$ cat config.mk
export PLATFORM = ihp-sg13g2
export DESIGN_NAME = wb_stage_flat
export DESIGN_NICKNAME = d
export VERILOG_FILES = /design/src/rtl/wb_stage_if.sv /design/src/rtl/wb_stage.sv /design/src/flat_wrapper.sv
export SDC_FILE = /design/constraint.sdc
export NUM_CORES = 1
export LEC_CHECK = 0
export BUFFER_PORTS_ARGS = -buffer_cell sg13g2_buf_4
export CELL_PAD_IN_SITES_DETAIL_PLACEMENT = 0
export CELL_PAD_IN_SITES_GLOBAL_PLACEMENT = 1
export CORE_AREA = 18 18 170 113
export DETAILED_ROUTE_END_ITERATION = 6
export DIE_AREA = 0 0 188 131
export PLACE_DENSITY = 0.84
export SYNTH_ARGS = -nofsm -noshare
export SYNTH_HDL_FRONTEND = slang
export SYNTH_SLANG_ARGS = --single-unit
$ cat constraint.sdc
create_clock -name clk -period 1.9 [get_ports clk]
set_input_delay 0.38 -clock clk [delete_from_list [all_inputs] [get_ports clk]]
set_output_delay 0.38 -clock clk [all_outputs]
set_load 0.01 [all_outputs]
$ cat src/rtl/wb_stage_if.sv
// LC-3b MEM->WB bus: pipeline control, the MEM/WB capture fields and the
// register-file write port / status outputs of the writeback stage.
interface wb_stage_if #(
  parameter int DATA_W = 16,
  parameter int REG_W  = 3
);
  logic              stall;
  logic              flush;
  logic              mem_valid;
  logic              mem_load_regfile;
  logic              mem_load_cc;
  logic [REG_W-1:0]  mem_dest;
  logic [1:0]        mem_wbsel;
  logic [DATA_W-1:0] mem_alu_out;
  logic [DATA_W-1:0] mem_rdata;
  logic [DATA_W-1:0] mem_pc;
  logic              mem_addr_lsb;

  logic              load_regfile;
  logic [REG_W-1:0]  wb_dest_addr;
  logic [DATA_W-1:0] wb_dest_data;
  logic              wb_valid;
  logic [2:0]        cc;
  logic [15:0]       retired;

  modport master (
    output stall, flush, mem_valid, mem_load_regfile, mem_load_cc, mem_dest,
           mem_wbsel, mem_alu_out, mem_rdata, mem_pc, mem_addr_lsb,
    input  load_regfile, wb_dest_addr, wb_dest_data, wb_valid, cc, retired
  );

  modport slave (
    input  stall, flush, mem_valid, mem_load_regfile, mem_load_cc, mem_dest,
           mem_wbsel, mem_alu_out, mem_rdata, mem_pc, mem_addr_lsb,
    output load_regfile, wb_dest_addr, wb_dest_data, wb_valid, cc, retired
  );
endinterface

$ cat src/rtl/wb_stage.sv
// LC-3b writeback stage: MEM/WB register, writeback mux, register-file write
// port, nzp condition-code register and retired-instruction counter.
module wb_stage #(
  parameter int DATA_W = 16,
  parameter int REG_W  = 3
) (
  input  logic             clk,
  input  logic             rst_n,
  wb_stage_if.slave        bus
);

  localparam logic [1:0] WBSEL_ALU  = 2'b00;
  localparam logic [1:0] WBSEL_WORD = 2'b01;
  localparam logic [1:0] WBSEL_BYTE = 2'b10;
  localparam logic [1:0] WBSEL_PC   = 2'b11;

  function automatic logic [2:0] nzp_of(input logic [DATA_W-1:0] v);
    logic [2:0] r;
    if (v[DATA_W-1]) begin
      r = 3'b100;
    end else if (v == {DATA_W{1'b0}}) begin
      r = 3'b010;
    end else begin
      r = 3'b001;
    end
    return r;
  endfunction

  function automatic logic [DATA_W-1:0] sext_byte(input logic [DATA_W-1:0] w,
                                                  input logic hi);
    logic [7:0] b;
    if (hi) begin
      b = w[15:8];
    end else begin
      b = w[7:0];
    end
    return {{(DATA_W-8){b[7]}}, b};
  endfunction

  logic              valid_r;
  logic              load_regfile_r;
  logic              load_cc_r;
  logic [REG_W-1:0]  dest_r;
  logic [1:0]        wbsel_r;
  logic [DATA_W-1:0] alu_out_r;
  logic [DATA_W-1:0] rdata_r;
  logic [DATA_W-1:0] pc_r;
  logic              addr_lsb_r;
  logic [2:0]        cc_r;
  logic [15:0]       retired_r;
  logic [DATA_W-1:0] wb_value_s;
  logic              leaving_s;

  // MEM/WB pipeline register: flush beats stall beats capture
  always_ff @(posedge clk or negedge rst_n) begin
    if (!rst_n) begin
      valid_r        <= 1'b0;
      load_regfile_r <= 1'b0;
      load_cc_r      <= 1'b0;
      dest_r         <= {REG_W{1'b0}};
      wbsel_r        <= 2'b00;
      alu_out_r      <= {DATA_W{1'b0}};
      rdata_r        <= {DATA_W{1'b0}};
      pc_r           <= {DATA_W{1'b0}};
      addr_lsb_r     <= 1'b0;
    end else if (bus.flush) begin
      valid_r <= 1'b0;
    end else if (!bus.stall) begin
      valid_r        <= bus.mem_valid;
      load_regfile_r <= bus.mem_load_regfile;
      load_cc_r      <= bus.mem_load_cc;
      dest_r         <= bus.mem_dest;
      wbsel_r        <= bus.mem_wbsel;
      alu_out_r      <= bus.mem_alu_out;
      rdata_r        <= bus.mem_rdata;
      pc_r           <= bus.mem_pc;
      addr_lsb_r     <= bus.mem_addr_lsb;
    end else begin
      valid_r <= valid_r;
    end
  end

  // Writeback value select
  always_comb begin
    wb_value_s = alu_out_r;
    case (wbsel_r)
      WBSEL_ALU:  wb_value_s = alu_out_r;
      WBSEL_WORD: wb_value_s = rdata_r;
      WBSEL_BYTE: wb_value_s = sext_byte(rdata_r, addr_lsb_r);
      WBSEL_PC:   wb_value_s = pc_r;
      default:    wb_value_s = alu_out_r;
    endcase
  end

  // An instruction leaves WB on an edge without stall, even if flush is set
  assign leaving_s = valid_r & ~bus.stall;

  // Condition codes and retired counter update as the instruction leaves WB
  always_ff @(posedge clk or negedge rst_n) begin
    if (!rst_n) begin
      cc_r      <= 3'b010;
      retired_r <= 16'h0000;
    end else if (leaving_s) begin
      retired_r <= retired_r + 16'h0001;
      if (load_cc_r) begin
        cc_r <= nzp_of(wb_value_s);
      end else begin
        cc_r <= cc_r;
      end
    end else begin
      cc_r      <= cc_r;
      retired_r <= retired_r;
    end
  end

  assign bus.wb_dest_data = wb_value_s;
  assign bus.wb_dest_addr = dest_r;
  assign bus.load_regfile = valid_r & load_regfile_r;
  assign bus.wb_valid     = valid_r;
  assign bus.cc           = cc_r;
  assign bus.retired      = retired_r;

endmodule

$ cat src/flat_wrapper.sv
// flat-port wrapper written by rule: the top's interface ports become plain ports
module wb_stage_flat 
#(
  parameter int DATA_W = 16,
  parameter int REG_W  = 3
)
  (clk, rst_n, bus_stall, bus_flush, bus_mem_valid, bus_mem_load_regfile, bus_mem_load_cc, bus_mem_dest, bus_mem_wbsel, bus_mem_alu_out, bus_mem_rdata, bus_mem_pc, bus_mem_addr_lsb, bus_load_regfile, bus_wb_dest_addr, bus_wb_dest_data, bus_wb_valid, bus_cc, bus_retired);
  wb_stage_if #(.DATA_W(DATA_W), .REG_W(REG_W)) bus_i ();
  input  logic clk;
  input  logic rst_n;
  input wire logic [$bits(bus_i.stall)-1:0] bus_stall;
  input wire logic [$bits(bus_i.flush)-1:0] bus_flush;
  input wire logic [$bits(bus_i.mem_valid)-1:0] bus_mem_valid;
  input wire logic [$bits(bus_i.mem_load_regfile)-1:0] bus_mem_load_regfile;
  input wire logic [$bits(bus_i.mem_load_cc)-1:0] bus_mem_load_cc;
  input wire logic [$bits(bus_i.mem_dest)-1:0] bus_mem_dest;
  input wire logic [$bits(bus_i.mem_wbsel)-1:0] bus_mem_wbsel;
  input wire logic [$bits(bus_i.mem_alu_out)-1:0] bus_mem_alu_out;
  input wire logic [$bits(bus_i.mem_rdata)-1:0] bus_mem_rdata;
  input wire logic [$bits(bus_i.mem_pc)-1:0] bus_mem_pc;
  input wire logic [$bits(bus_i.mem_addr_lsb)-1:0] bus_mem_addr_lsb;
  output wire logic [$bits(bus_i.load_regfile)-1:0] bus_load_regfile;
  output wire logic [$bits(bus_i.wb_dest_addr)-1:0] bus_wb_dest_addr;
  output wire logic [$bits(bus_i.wb_dest_data)-1:0] bus_wb_dest_data;
  output wire logic [$bits(bus_i.wb_valid)-1:0] bus_wb_valid;
  output wire logic [$bits(bus_i.cc)-1:0] bus_cc;
  output wire logic [$bits(bus_i.retired)-1:0] bus_retired;
  assign bus_i.stall = bus_stall;
  assign bus_i.flush = bus_flush;
  assign bus_i.mem_valid = bus_mem_valid;
  assign bus_i.mem_load_regfile = bus_mem_load_regfile;
  assign bus_i.mem_load_cc = bus_mem_load_cc;
  assign bus_i.mem_dest = bus_mem_dest;
  assign bus_i.mem_wbsel = bus_mem_wbsel;
  assign bus_i.mem_alu_out = bus_mem_alu_out;
  assign bus_i.mem_rdata = bus_mem_rdata;
  assign bus_i.mem_pc = bus_mem_pc;
  assign bus_i.mem_addr_lsb = bus_mem_addr_lsb;
  assign bus_load_regfile = bus_i.load_regfile;
  assign bus_wb_dest_addr = bus_i.wb_dest_addr;
  assign bus_wb_dest_data = bus_i.wb_dest_data;
  assign bus_wb_valid = bus_i.wb_valid;
  assign bus_cc = bus_i.cc;
  assign bus_retired = bus_i.retired;
  wb_stage #(.DATA_W(DATA_W), .REG_W(REG_W)) u_core (.clk(clk), .rst_n(rst_n), .bus(bus_i));
endmodule
==> impl_metrics.csv, run 1 <==
group,metric,value,unit
clock_network,numClockSinks,76,
power,power_leakage,391,nW
synth,yosysWarningCount,1,
clock_network,postCtsSetupBuffers,0,
setup_path,path_buf_inv,3,
placed_design,hpwl,10600,microns
synth,syn_area,6390,sq um
setup_path,cp_slowest_cell,"dfrbpq_1",
sta,fin_setup_tns,0,ps
floorplan,die_h,131,microns
global_routing,grt.busiest_layer,"Metal2",
detailed_routing,vias_per_cell,6.01,
floorplan,rows,24,
detailed_routing,wire_per_inst,30.8,microns
clock_network,path_clk_slew,30,ps
floorplan,io_pins,101,
synth,synthCells,287,
sta,relSlewSlack,0.874,
final_layout,syn_to_final_growth,37.3,%
worst_hold_path,min_from,"bus_flush",
clock_network,root_buffer,"buf_8",
detailed_routing,first_iter_violations,131,
floorplan,dieArea,24600,sq um
setup_path,crit_fanout,8,
clock_network,cts_buffers,17,
setup_path,r2r_setup_slack,370,ps
synth,ys_ff_latch,76,
synth,ys.flop_type,"dfrbpq_1",
global_routing,grt_pass1_vias,2854,
clock_network,clock_latency,290,ps
power,total_power,0.00510,W
setup_path,crit_path_start_kind,"register",
setup_path,cp_cell_sequence,"buf_1 -> nor2b_1 -> nand2_1 -> buf_1 -> nand2_1 -> buf_4",
sta,skew,7.38,ps
clock_network,cts_resized,0,
final_layout,fill_cells,662,
synth,yosys-top-cells-area,"dfrbpq_1 (58%), mux2_1 (22%), nand2_1 (2.8%)",
floorplan,tapCellCount,0,
setup_path,path_delay_family,"buffers and inverters",
detailed_routing,wirelength,13100,microns
setup_path,arrival,1370,ps
global_routing,use_metal4,0,
synth,yosys-top-cells-count,"dfrbpq_1 (76), mux2_1 (76), nand2_1 (25)",
synth,syn_nets,348,
global_routing,grt_antenna_before_repair,0,
floorplan,start_util,0.464,
floorplan,die_w,188,microns
detailed_routing,drt-pass1-iter-count,4,
final_layout,antenna_cells,0,
sta,period_share,0.920,
worst_hold_path,holdPathStages,2,
global_routing,grt_pass1_wl,19900,microns
power,p_per_area,581,nW/um^2
power,vdd_drop_max,21100,uV
setup_path,r2r.worst_path.cells,8,
setup_path,critPathKind,"reg -> out",
sta,slew_violations,0,
worst_hold_path,worstHoldPathType,"in -> reg",
clock_network,htree_levels,4,
detailed_routing,drc,0,
sta,grt_setup_unrepaired,"no",
floorplan,core_area,13800,sq um
setup_path,cp-end-kind,"output port",
setup_path,r2r_start,"u_core.wbsel_r[1]",
sta,setup_viol,0,
global_routing,grt_usage,0.0734,
final_layout,nNetsFinal,486,
setup_path,r2r-end,"u_core.bus.cc[1]",
clock_network,cts_tree,"built",
global_routing,overflow,0,
outcome,violations,"max-fanout violations",
global_routing,grt_max_degree,17,
synth,yosysTopAreaCell,"dfrbpq_1",
clock_network,clock_path_buffers,2,
synth,netlist.area_leader.share,0.583,
sta,fmax,572,MHz
worst_hold_path,min_to,"u_core.bus.wb_valid",
clock_network,postCtsHoldBufs,0,
placed_design,io_buffer_count,100,
synth,synth_seq_area_share,0.583,
synth,syn_area_per_cell,22.3,sq um
sta,worst_pin_slew,315,ps
setup_path,cp.required,1520,ps
global_routing,metal3_usage,0.137,
detailed_routing,final_antenna_net_count,0,
run,maxCapViolCount,0,
synth,synth_cell_type_count,25,
detailed_routing,vias,2566,
global_routing,use_metal2,0.159,
sta,hold_viol,0,
placed_design,place.gp.congestion,0.530,
sta,fin_crit,1750,ps
final_layout,drive_gt1_frac,0.300,
setup_path,critPathMaxStageDelay,240,ps
outcome,outcome,"complete, but fails checks",
sta,drv_fanout,1,
per-layer routing:
metal	up-vias	wire, microns
Metal5	-	0
Metal4	0	170
Metal2	1170	6150
Metal1	1363	-
Metal3	33	6830
metrics by stage:
step                setup slack (ps)  cells   util  instance area [sq um]  hold WS [ps]
CTS                              134    427  0.638                   8770           210
detailed placement               342    406  0.581                   8000           281
global route                    53.2    427  0.638                   8770           211
floorplan                        552    287      -                   6390           286
finish                           152    427  0.638                   8770           219
global placement                 360    406  0.581                   8000           277
cell families (layout without fill, tap and decap cells):
kind of cell / count (synthesis) / in the layout / synth area share
AOI/OAI and AO/OA: 33 / 33 / 0.0522
xor gates and xnor gates: 16 / 16 / 0.0363
buffers and inverters: 18 / 158 / 0.0202
DFF: 76 / 76 / 0.583
muxes: 76 / 76 / 0.216
and+or+nand+nor: 68 / 68 / 0.0929
layout make-up:
class,count,area [sq um],area share
Clock buffer,17,749,0.0854
Clock inverter,4,21.8,0.00248
Inverter,4,21.8,0.00248
Multi-Input combinational cell,193,2540,0.289
Sequential cell,76,3720,0.424
Timing Repair Buffer,133,1720,0.196
flip-flops by register name, indices dropped and copies added (netlist names):
signal	count
u_core.addr_lsb_r	1
u_core.alu_out_r	16
u_core.bus.cc	3
u_core.bus.retired	16
u_core.bus.wb_dest_addr	3
u_core.bus.wb_valid	1
u_core.load_cc_r	1
u_core.load_regfile_r	1
u_core.pc_r	16
u_core.rdata_r	16
u_core.wbsel_r	2
cells in the final DEF (no fill, tap or decap):
cell	count
nand2b_1	2
nand3_1	4
nor2b_2	1
o21ai_1	10
buf_1	26
buf_2	6
nor2_2	1
mux2_1	76
buf_16	16
nor2_1	8
xor2_1	4
and3_2	1
buf_8	2
inv_1	8
nor3_2	1
xnor2_1	12
nor4_1	2
a21o_1	2
and2_1	4
nand4_1	9
a221oi_1	1
a21oi_1	8
nor2b_1	8
nand2_1	25
dfrbpq_1	76
nor3_1	2
a22oi_1	12
buf_4	100
worst reg2reg max path, delay by kind of cell, from the launching register on:
family | cells | stage delay, ps
and+or+nand+nor | 4 | 580
buffers and inverters | 2 | 280
DFF | 1 | 240
muxes | 1 | 190
AOI/OAI and AO/OA | 1 | 130
where the power goes:
group | internal [W] | switching (W)
combinational | 0.000458 | 0.000305
clock | 0.00126 | 0.000517
sequential | 0.00243 | 0.000127
total | 0.00415 | 0.000949
how the worst max path moves through the flow:
stage | end | startpoint | cells after the start | slack [ps]
finish | bus_wb_dest_data[7] | u_core.wbsel_r[1] | 6 | 150
global route | bus_wb_dest_data[10] | u_core.wbsel_r[1] | 6 | 50
CTS | bus_wb_dest_data[10] | u_core.wbsel_r[1] | 6 | 130
detailed placement | u_core.bus.retired[12] | bus_stall | 7 | 340
global placement | u_core.bus.retired[12] | bus_stall | 7 | 360
floorplan | u_core.bus.retired[12] | bus_stall | 6 | 550
No activity file was read; power rests on OpenSTA's default activity.
==> run 2: changes to the inputs <==
--- a/config.mk
+++ b/config.mk
@@ -12,6 +12,7 @@
 export DETAILED_ROUTE_END_ITERATION = 6
 export DIE_AREA = 0 0 188 131
 export PLACE_DENSITY = 0.84
+export RECOVER_POWER = 50
 export SYNTH_ARGS = -nofsm -noshare
 export SYNTH_HDL_FRONTEND = slang
 export SYNTH_SLANG_ARGS = --single-unit
==> run 2 against run 1 <==
Compared with the run above:
- via count is 0.27% higher
- sequential power hardly changed
- final cell count stayed put
- fmax is 0.99% lower
- global-route usage stayed put
- critical path type unchanged
- die area stayed put
- sequential share of layout area is 0.18 points higher
- the run still ends with max-fanout violations unresolved
- total power is 0.18% lower
- non-clock buffer count stayed put
==> impl_metrics.csv, run 2 (synthesized netlist as in run 1, its figures left out) <==
group,metric,value,unit
outcome,outcome,"complete, but fails checks",
outcome,violations,"max-fanout violations",
global_routing,grt_antenna_before_repair,0,
detailed_routing,vias_per_cell,6.03,
setup_path,r2r-end,"u_core.bus.cc[1]",
sta,slew_violations,0,
placed_design,dp_slack,342,ps
final_layout,drive_gt1_frac,0.281,
final_layout,syn_to_final_growth,36.7,%
floorplan,rows,24,
power,vdd_drop_max,21000,uV
clock_network,postCtsSetupBuffers,0,
power,power_leakage,392,nW
floorplan,io_pins,101,
power,p_per_area,583,nW/um^2
floorplan,tapCellCount,0,
setup_path,path_delay_family,"buffers and inverters",
sta,period_share,0.929,
power,power_frac_clock,0.349,
detailed_routing,wirelength,13200,microns
detailed_routing,drt-pass1-iter-count,4,
setup_path,r2r.worst_path.cells,8,
setup_path,cp-end-kind,"output port",
sta,setup_viol,0,
detailed_routing,final_antenna_net_count,0,
clock_network,cts_tree,"built",
sta,hold_viol,0,
sta,fmax,566,MHz
setup_path,cp_cell_sequence,"buf_1 -> nor2b_1 -> nand2_1 -> buf_1 -> nand2_1 -> buf_4",
power,intPower,0.00415,W
floorplan,start_util,0.464,
worst_hold_path,min_to,"u_core.bus.wb_valid",
clock_network,numClockSinks,76,
global_routing,grt_max_degree,17,
placed_design,hpwl,10600,microns
setup_path,worst-path-stages,6,
setup_path,path_buf_inv,3,
final_layout,nNetsFinal,486,
setup_path,r2r_start,"u_core.wbsel_r[1]",
setup_path,cp_slowest_cell,"dfrbpq_1",
setup_path,critPathKind,"reg -> out",
setup_path,crit_path_start_kind,"register",
sta,skew,6.54,ps
setup_path,arrival,1390,ps
setup_path,cp.required,1520,ps
placed_design,place.gp.congestion,0.530,
worst_hold_path,holdPathStages,2,
power,p_comb_frac,0.149,
clock_network,clock_path_buffers,2,
floorplan,core_area,13800,sq um
power,switching_share,0.186,
clock_network,htree_levels,4,
run,maxCapViolCount,0,
sta,fin_setup_tns,0,ps
sta,worst_pin_slew,290,ps
sta,layout_setup_ws,135,ps
sta,drv_fanout,1,
global_routing,grt_usage,0.0734,
global_routing,grt_pass1_wl,19900,microns
power,p_switching,0.000946,W
global_routing,grt_pass1_vias,2854,
clock_network,postCtsHoldBufs,0,
clock_network,cts_buffers,17,
final_layout,antenna_cells,0,
setup_path,critPathMaxStageDelay,240,ps
worst_hold_path,min_from,"bus_flush",
sta,fin_crit,1770,ps
detailed_routing,wire_per_inst,30.8,microns
final_layout,final_common_cell,"buf_4",
sta,grt_setup_unrepaired,"no",
clock_network,root_buffer,"buf_8",
sta,relSlewSlack,0.885,
clock_network,clock_latency,290,ps
worst_hold_path,worstHoldPathType,"in -> reg",
setup_path,r2r_setup_slack,370,ps
clock_network,cts_resized,0,
final_layout,fill_cells,664,
floorplan,dieArea,24600,sq um
global_routing,overflow,0,
floorplan,die_w,188,microns
power,power_frac_seq,0.502,
detailed_routing,first_iter_violations,95,
setup_path,crit_fanout,8,
final_layout,final_cell_mix,"buf_4 (96), mux2_1 (76), dfrbpq_1 (76)",
detailed_routing,vias,2573,
clock_network,path_clk_slew,30,ps
floorplan,die_h,131,microns
detailed_routing,drc,0,
placed_design,io_buffer_count,100,
-- run 2: cell type report --
cell class / count / area, sq um / share of cell area
timing repair buffer: 133 / 1690 / 0.193
clock inverter: 4 / 21.8 / 0.00249
sequential: 76 / 3720 / 0.426
multi-input combinational: 193 / 2530 / 0.290
clock buffer: 17 / 749 / 0.0858
inverter: 4 / 21.8 / 0.00249
-- run 2: power groups by stage --
stage               clock network [W]  logic, W  registers [W]
finish                        0.00178  0.000757        0.00256
global route                  0.00187  0.000821        0.00258
CTS                           0.00180  0.000772        0.00256
detailed placement                  0  0.000766        0.00257
global placement                    0  0.000758        0.00257
floorplan                           0  0.000385        0.00254
-- run 2: worst register-to-register path, stage by stage, from the launching register on --
cell and delay, ps:
dfrbpq_1 240, buf_1 130, buf_2 150, mux2_1 190, a22oi_1 130, nand2_1 100, nor4_1 190, nand4_1 180
and2_1 110
-- run 2: how the worst max path moves through the flow --
stage                            startpoint                endpoint  slack, ps
after floorplan                   bus_stall  u_core.bus.retired[12]        550
final                     u_core.wbsel_r[1]    bus_wb_dest_data[10]        130
after detailed placement          bus_stall  u_core.bus.retired[12]        340
after global placement            bus_stall  u_core.bus.retired[12]        360
after CTS                 u_core.wbsel_r[1]    bus_wb_dest_data[10]        130
after global routing      u_core.wbsel_r[1]    bus_wb_dest_data[10]         50
-- run 2: routing by layer --
layer | track usage | vias up | routed length, microns
Metal4 | 0 | 0 | 168
Metal1 | - | 1362 | -
Metal2 | 0.159 | 1183 | 6150
Metal5 | 0 | - | 0
Metal3 | 0.137 | 28 | 6850
-- run 2: through the flow --
stage	cell area (sq um)	total power (W)	hold slack (ps)	cells	utilization
floorplan	6390	0.00292	286	287	-
global placement	8000	0.00333	277	406	0.581
detailed placement	8000	0.00334	281	406	0.581
CTS	8770	0.00513	210	427	0.638
global route	8740	0.00528	211	427	0.635
finish	8740	0.00509	219	427	0.635
==> run 3: changes to the inputs <==
--- a/config.mk
+++ b/config.mk
@@ -5,12 +5,13 @@
 export SDC_FILE = /design/constraint.sdc
 export NUM_CORES = 1
 export LEC_CHECK = 0
-export BUFFER_PORTS_ARGS = -buffer_cell sg13g2_buf_4
+export BUFFER_PORTS_ARGS = -buffer_cell sg13g2_buf_2
 export CELL_PAD_IN_SITES_DETAIL_PLACEMENT = 0
 export CELL_PAD_IN_SITES_GLOBAL_PLACEMENT = 1
 export CORE_AREA = 18 18 170 113
 export DETAILED_ROUTE_END_ITERATION = 6
 export DIE_AREA = 0 0 188 131
+export GPL_ROUTABILITY_DRIVEN = 0
 export PLACE_DENSITY = 0.84
 export RECOVER_POWER = 50
 export SYNTH_ARGS = -nofsm -noshare
==> run 3 against run 2 <==
Compared with the run above:
- the flow still finishes with violations (max-fanout violations)
- via count fell by 1.4%
- first-iteration DRC count grew 44%
- clock skew is 0.84 ps lower
- register-to-register slack worse by 40 ps
- final cell count rose by 1.4%
- highest routed layer unchanged
- combinational power shrank 12%
- sequential share of layout area increased by 2.6 points
- flip-flop and latch count is the same
- total power down 1.6%
==> impl_metrics.csv, run 3 (synthesized netlist as in run 1, its figures left out) <==
group,metric,value,unit
setup_path,cp_slowest_cell,"dfrbpq_1",
setup_path,r2r_start,"u_core.wbsel_r[1]",
setup_path,crit_path_start_kind,"register",
setup_path,r2r_setup_slack,330,ps
global_routing,overflow,0,
floorplan,tapCellCount,0,
outcome,violations,"max-fanout violations",
clock_network,clock_latency,290,ps
power,vdd_drop_max,16200,uV
power,p_per_area,608,nW/um^2
placed_design,hpwl,10800,microns
sta,worst_pin_slew,268,ps
setup_path,cp-end-kind,"output port",
sta,fmax,568,MHz
floorplan,core_area,13800,sq um
global_routing,grt_antenna_before_repair,0,
setup_path,cp.required,1520,ps
power,power_frac_clock,0.357,
sta,fin_setup_tns,0,ps
run,maxCapViolCount,0,
detailed_routing,vias,2537,
setup_path,crit_end,"bus_wb_dest_data[3]",
placed_design,dp.cells,412,
placed_design,io_buffer_count,100,
sta,hold_slack,210,ps
setup_path,r2r-end,"u_core.bus.cc[1]",
detailed_routing,wirelength_metal2,6370,microns
detailed_routing,drt-pass1-iter-count,4,
floorplan,start_util,0.464,
final_layout,syn_to_final_growth,29.0,%
sta,relSlewSlack,0.893,
clock_network,cts_buffers,17,
worst_hold_path,worstHoldPathType,"in -> reg",
detailed_routing,wl_metal3,6920,microns
sta,period_share,0.927,
outcome,outcome,"complete, but fails checks",
power,power_leakage,408,nW
sta,drv_fanout,1,
power,power_frac_seq,0.510,
power,switching_share,0.190,
final_layout,drive_gt1_frac,0.277,
clock_network,root_buffer,"buf_8",
detailed_routing,first_iter_violations,137,
detailed_routing,final_antenna_net_count,0,
final_layout,multi_input_comb_area,2530,sq um
global_routing,grt_pass1_wl,20200,microns
clock_network,postCtsHoldBufs,0,
setup_path,cp_cell_sequence,"buf_2 -> buf_1 -> buf_2 -> mux2_1 -> nand2_1 -> o21ai_1 -> buf_2",
final_layout,final_cell_mix,"buf_2 (101), mux2_1 (76), dfrbpq_1 (76)",
floorplan,dieArea,24600,sq um
floorplan,die_h,131,microns
final_layout,fill_cells,717,
setup_path,cp-startpoint,"u_core.wbsel_r[1]",
detailed_routing,wirelength,13400,microns
power,intPower,0.00406,W
setup_path,arrival,1380,ps
clock_network,htree_levels,4,
placed_design,dp_slack,343,ps
sta,fin_crit,1760,ps
setup_path,r2r.worst_path.cells,8,
sta,setup_viol,0,
sta,hold_viol,0,
final_layout,nNetsFinal,492,
setup_path,critPathMaxStageDelay,250,ps
detailed_routing,drc,0,
floorplan,rows,24,
detailed_routing,vias_per_cell,5.86,
detailed_routing,wl_metal4,64,microns
floorplan,die_w,188,microns
global_routing,grt_usage,0.0741,
final_layout,final_common_cell,"buf_2",
final_layout,seq_area,3720,sq um
global_routing,grt_max_degree,17,
sta,skew,5.70,ps
final_layout,layoutNonFillerInstCount,433,
global_routing,grt_pass1_vias,2881,
setup_path,critPathKind,"reg -> out",
detailed_routing,wire_per_inst,30.8,microns
sta,slew_violations,0,
setup_path,cpMostUsedCell,"buf_2",
sta,grt_setup_unrepaired,"no",
power,p_switching,0.000954,W
setup_path,crit_fanout,7,
final_layout,antenna_cells,0,
clock_network,cts_tree,"built",
floorplan,io_pins,101,
power,p_comb_frac,0.133,
sta,layout_setup_ws,138,ps
clock_network,numClockSinks,76,
clock_network,clock_path_buffers,2,
clock_network,path_clk_slew,30,ps
## run 3: cell types whose count changed in the layout (fill, tap and decap cells not counted)
cell	previous run	this run
buf_4	96	0
buf_2	5	101
buf_1	30	38
dlygate4sd2_1	2	0
## run 3: power groups by stage
stage / combinational [W] / sequential [W] / clock [W]
after CTS: 0.000673 / 0.00256 / 0.00181
after floorplan: 0.000385 / 0.00254 / 0
after detailed placement: 0.000667 / 0.00257 / 0
after global placement: 0.000659 / 0.00257 / 0
after global routing: 0.000728 / 0.00258 / 0.00188
final: 0.000664 / 0.00255 / 0.00179
## run 3: metrics by stage
step	cell area (sq um)	total power, W	utilization
after floorplan	6390	0.00292	-
after detailed placement	7480	0.00324	0.544
final	8240	0.00501	0.599
after CTS	8260	0.00504	0.600
after global placement	7480	0.00323	0.544
after global routing	8240	0.00518	0.599
## run 3: worst min path at each step
stage / start / endpoint / depth (start not counted)
2_1_floorplan: u_core.bus.retired[15] / u_core.bus.retired[15] / 1
3_3_place_gp: u_core.bus.retired[15] / u_core.bus.retired[15] / 1
3_5_place_dp: u_core.bus.retired[15] / u_core.bus.retired[15] / 1
4_1_cts: bus_flush / u_core.bus.wb_valid / 2
5_1_grt: bus_flush / u_core.bus.wb_valid / 2
6_report: bus_flush / u_core.bus.wb_valid / 2
## run 3: timing repair
item                                    CTS  global route
endpoints found under the setup margin    0             3
resized for setup                         0             1
setup buffers                             0             0
## run 3: routing by layer
layer,global-route usage,up-vias,share of wire
Metal5,0,-,0
Metal3,0.137,12,0.52
Metal4,0,0,0.0048
Metal2,0.161,1154,0.48
Metal1,-,1371,-
## run 3: critical path, delay by kind of cell, from the launching register on
family | cells | cell delay [ps]
compound gates | 1 | 60
mux | 1 | 170
buf+inv | 4 | 550
simple gates | 1 | 40
flops | 1 | 250
## run 3: layout make-up
class / count / area share
repair buffers: 139 / 0.145
clock inverters: 4 / 0.00264
inverters: 4 / 0.00264
clock buffers: 17 / 0.0909
flip-flops and latches: 76 / 0.452
multi-input cells: 193 / 0.308
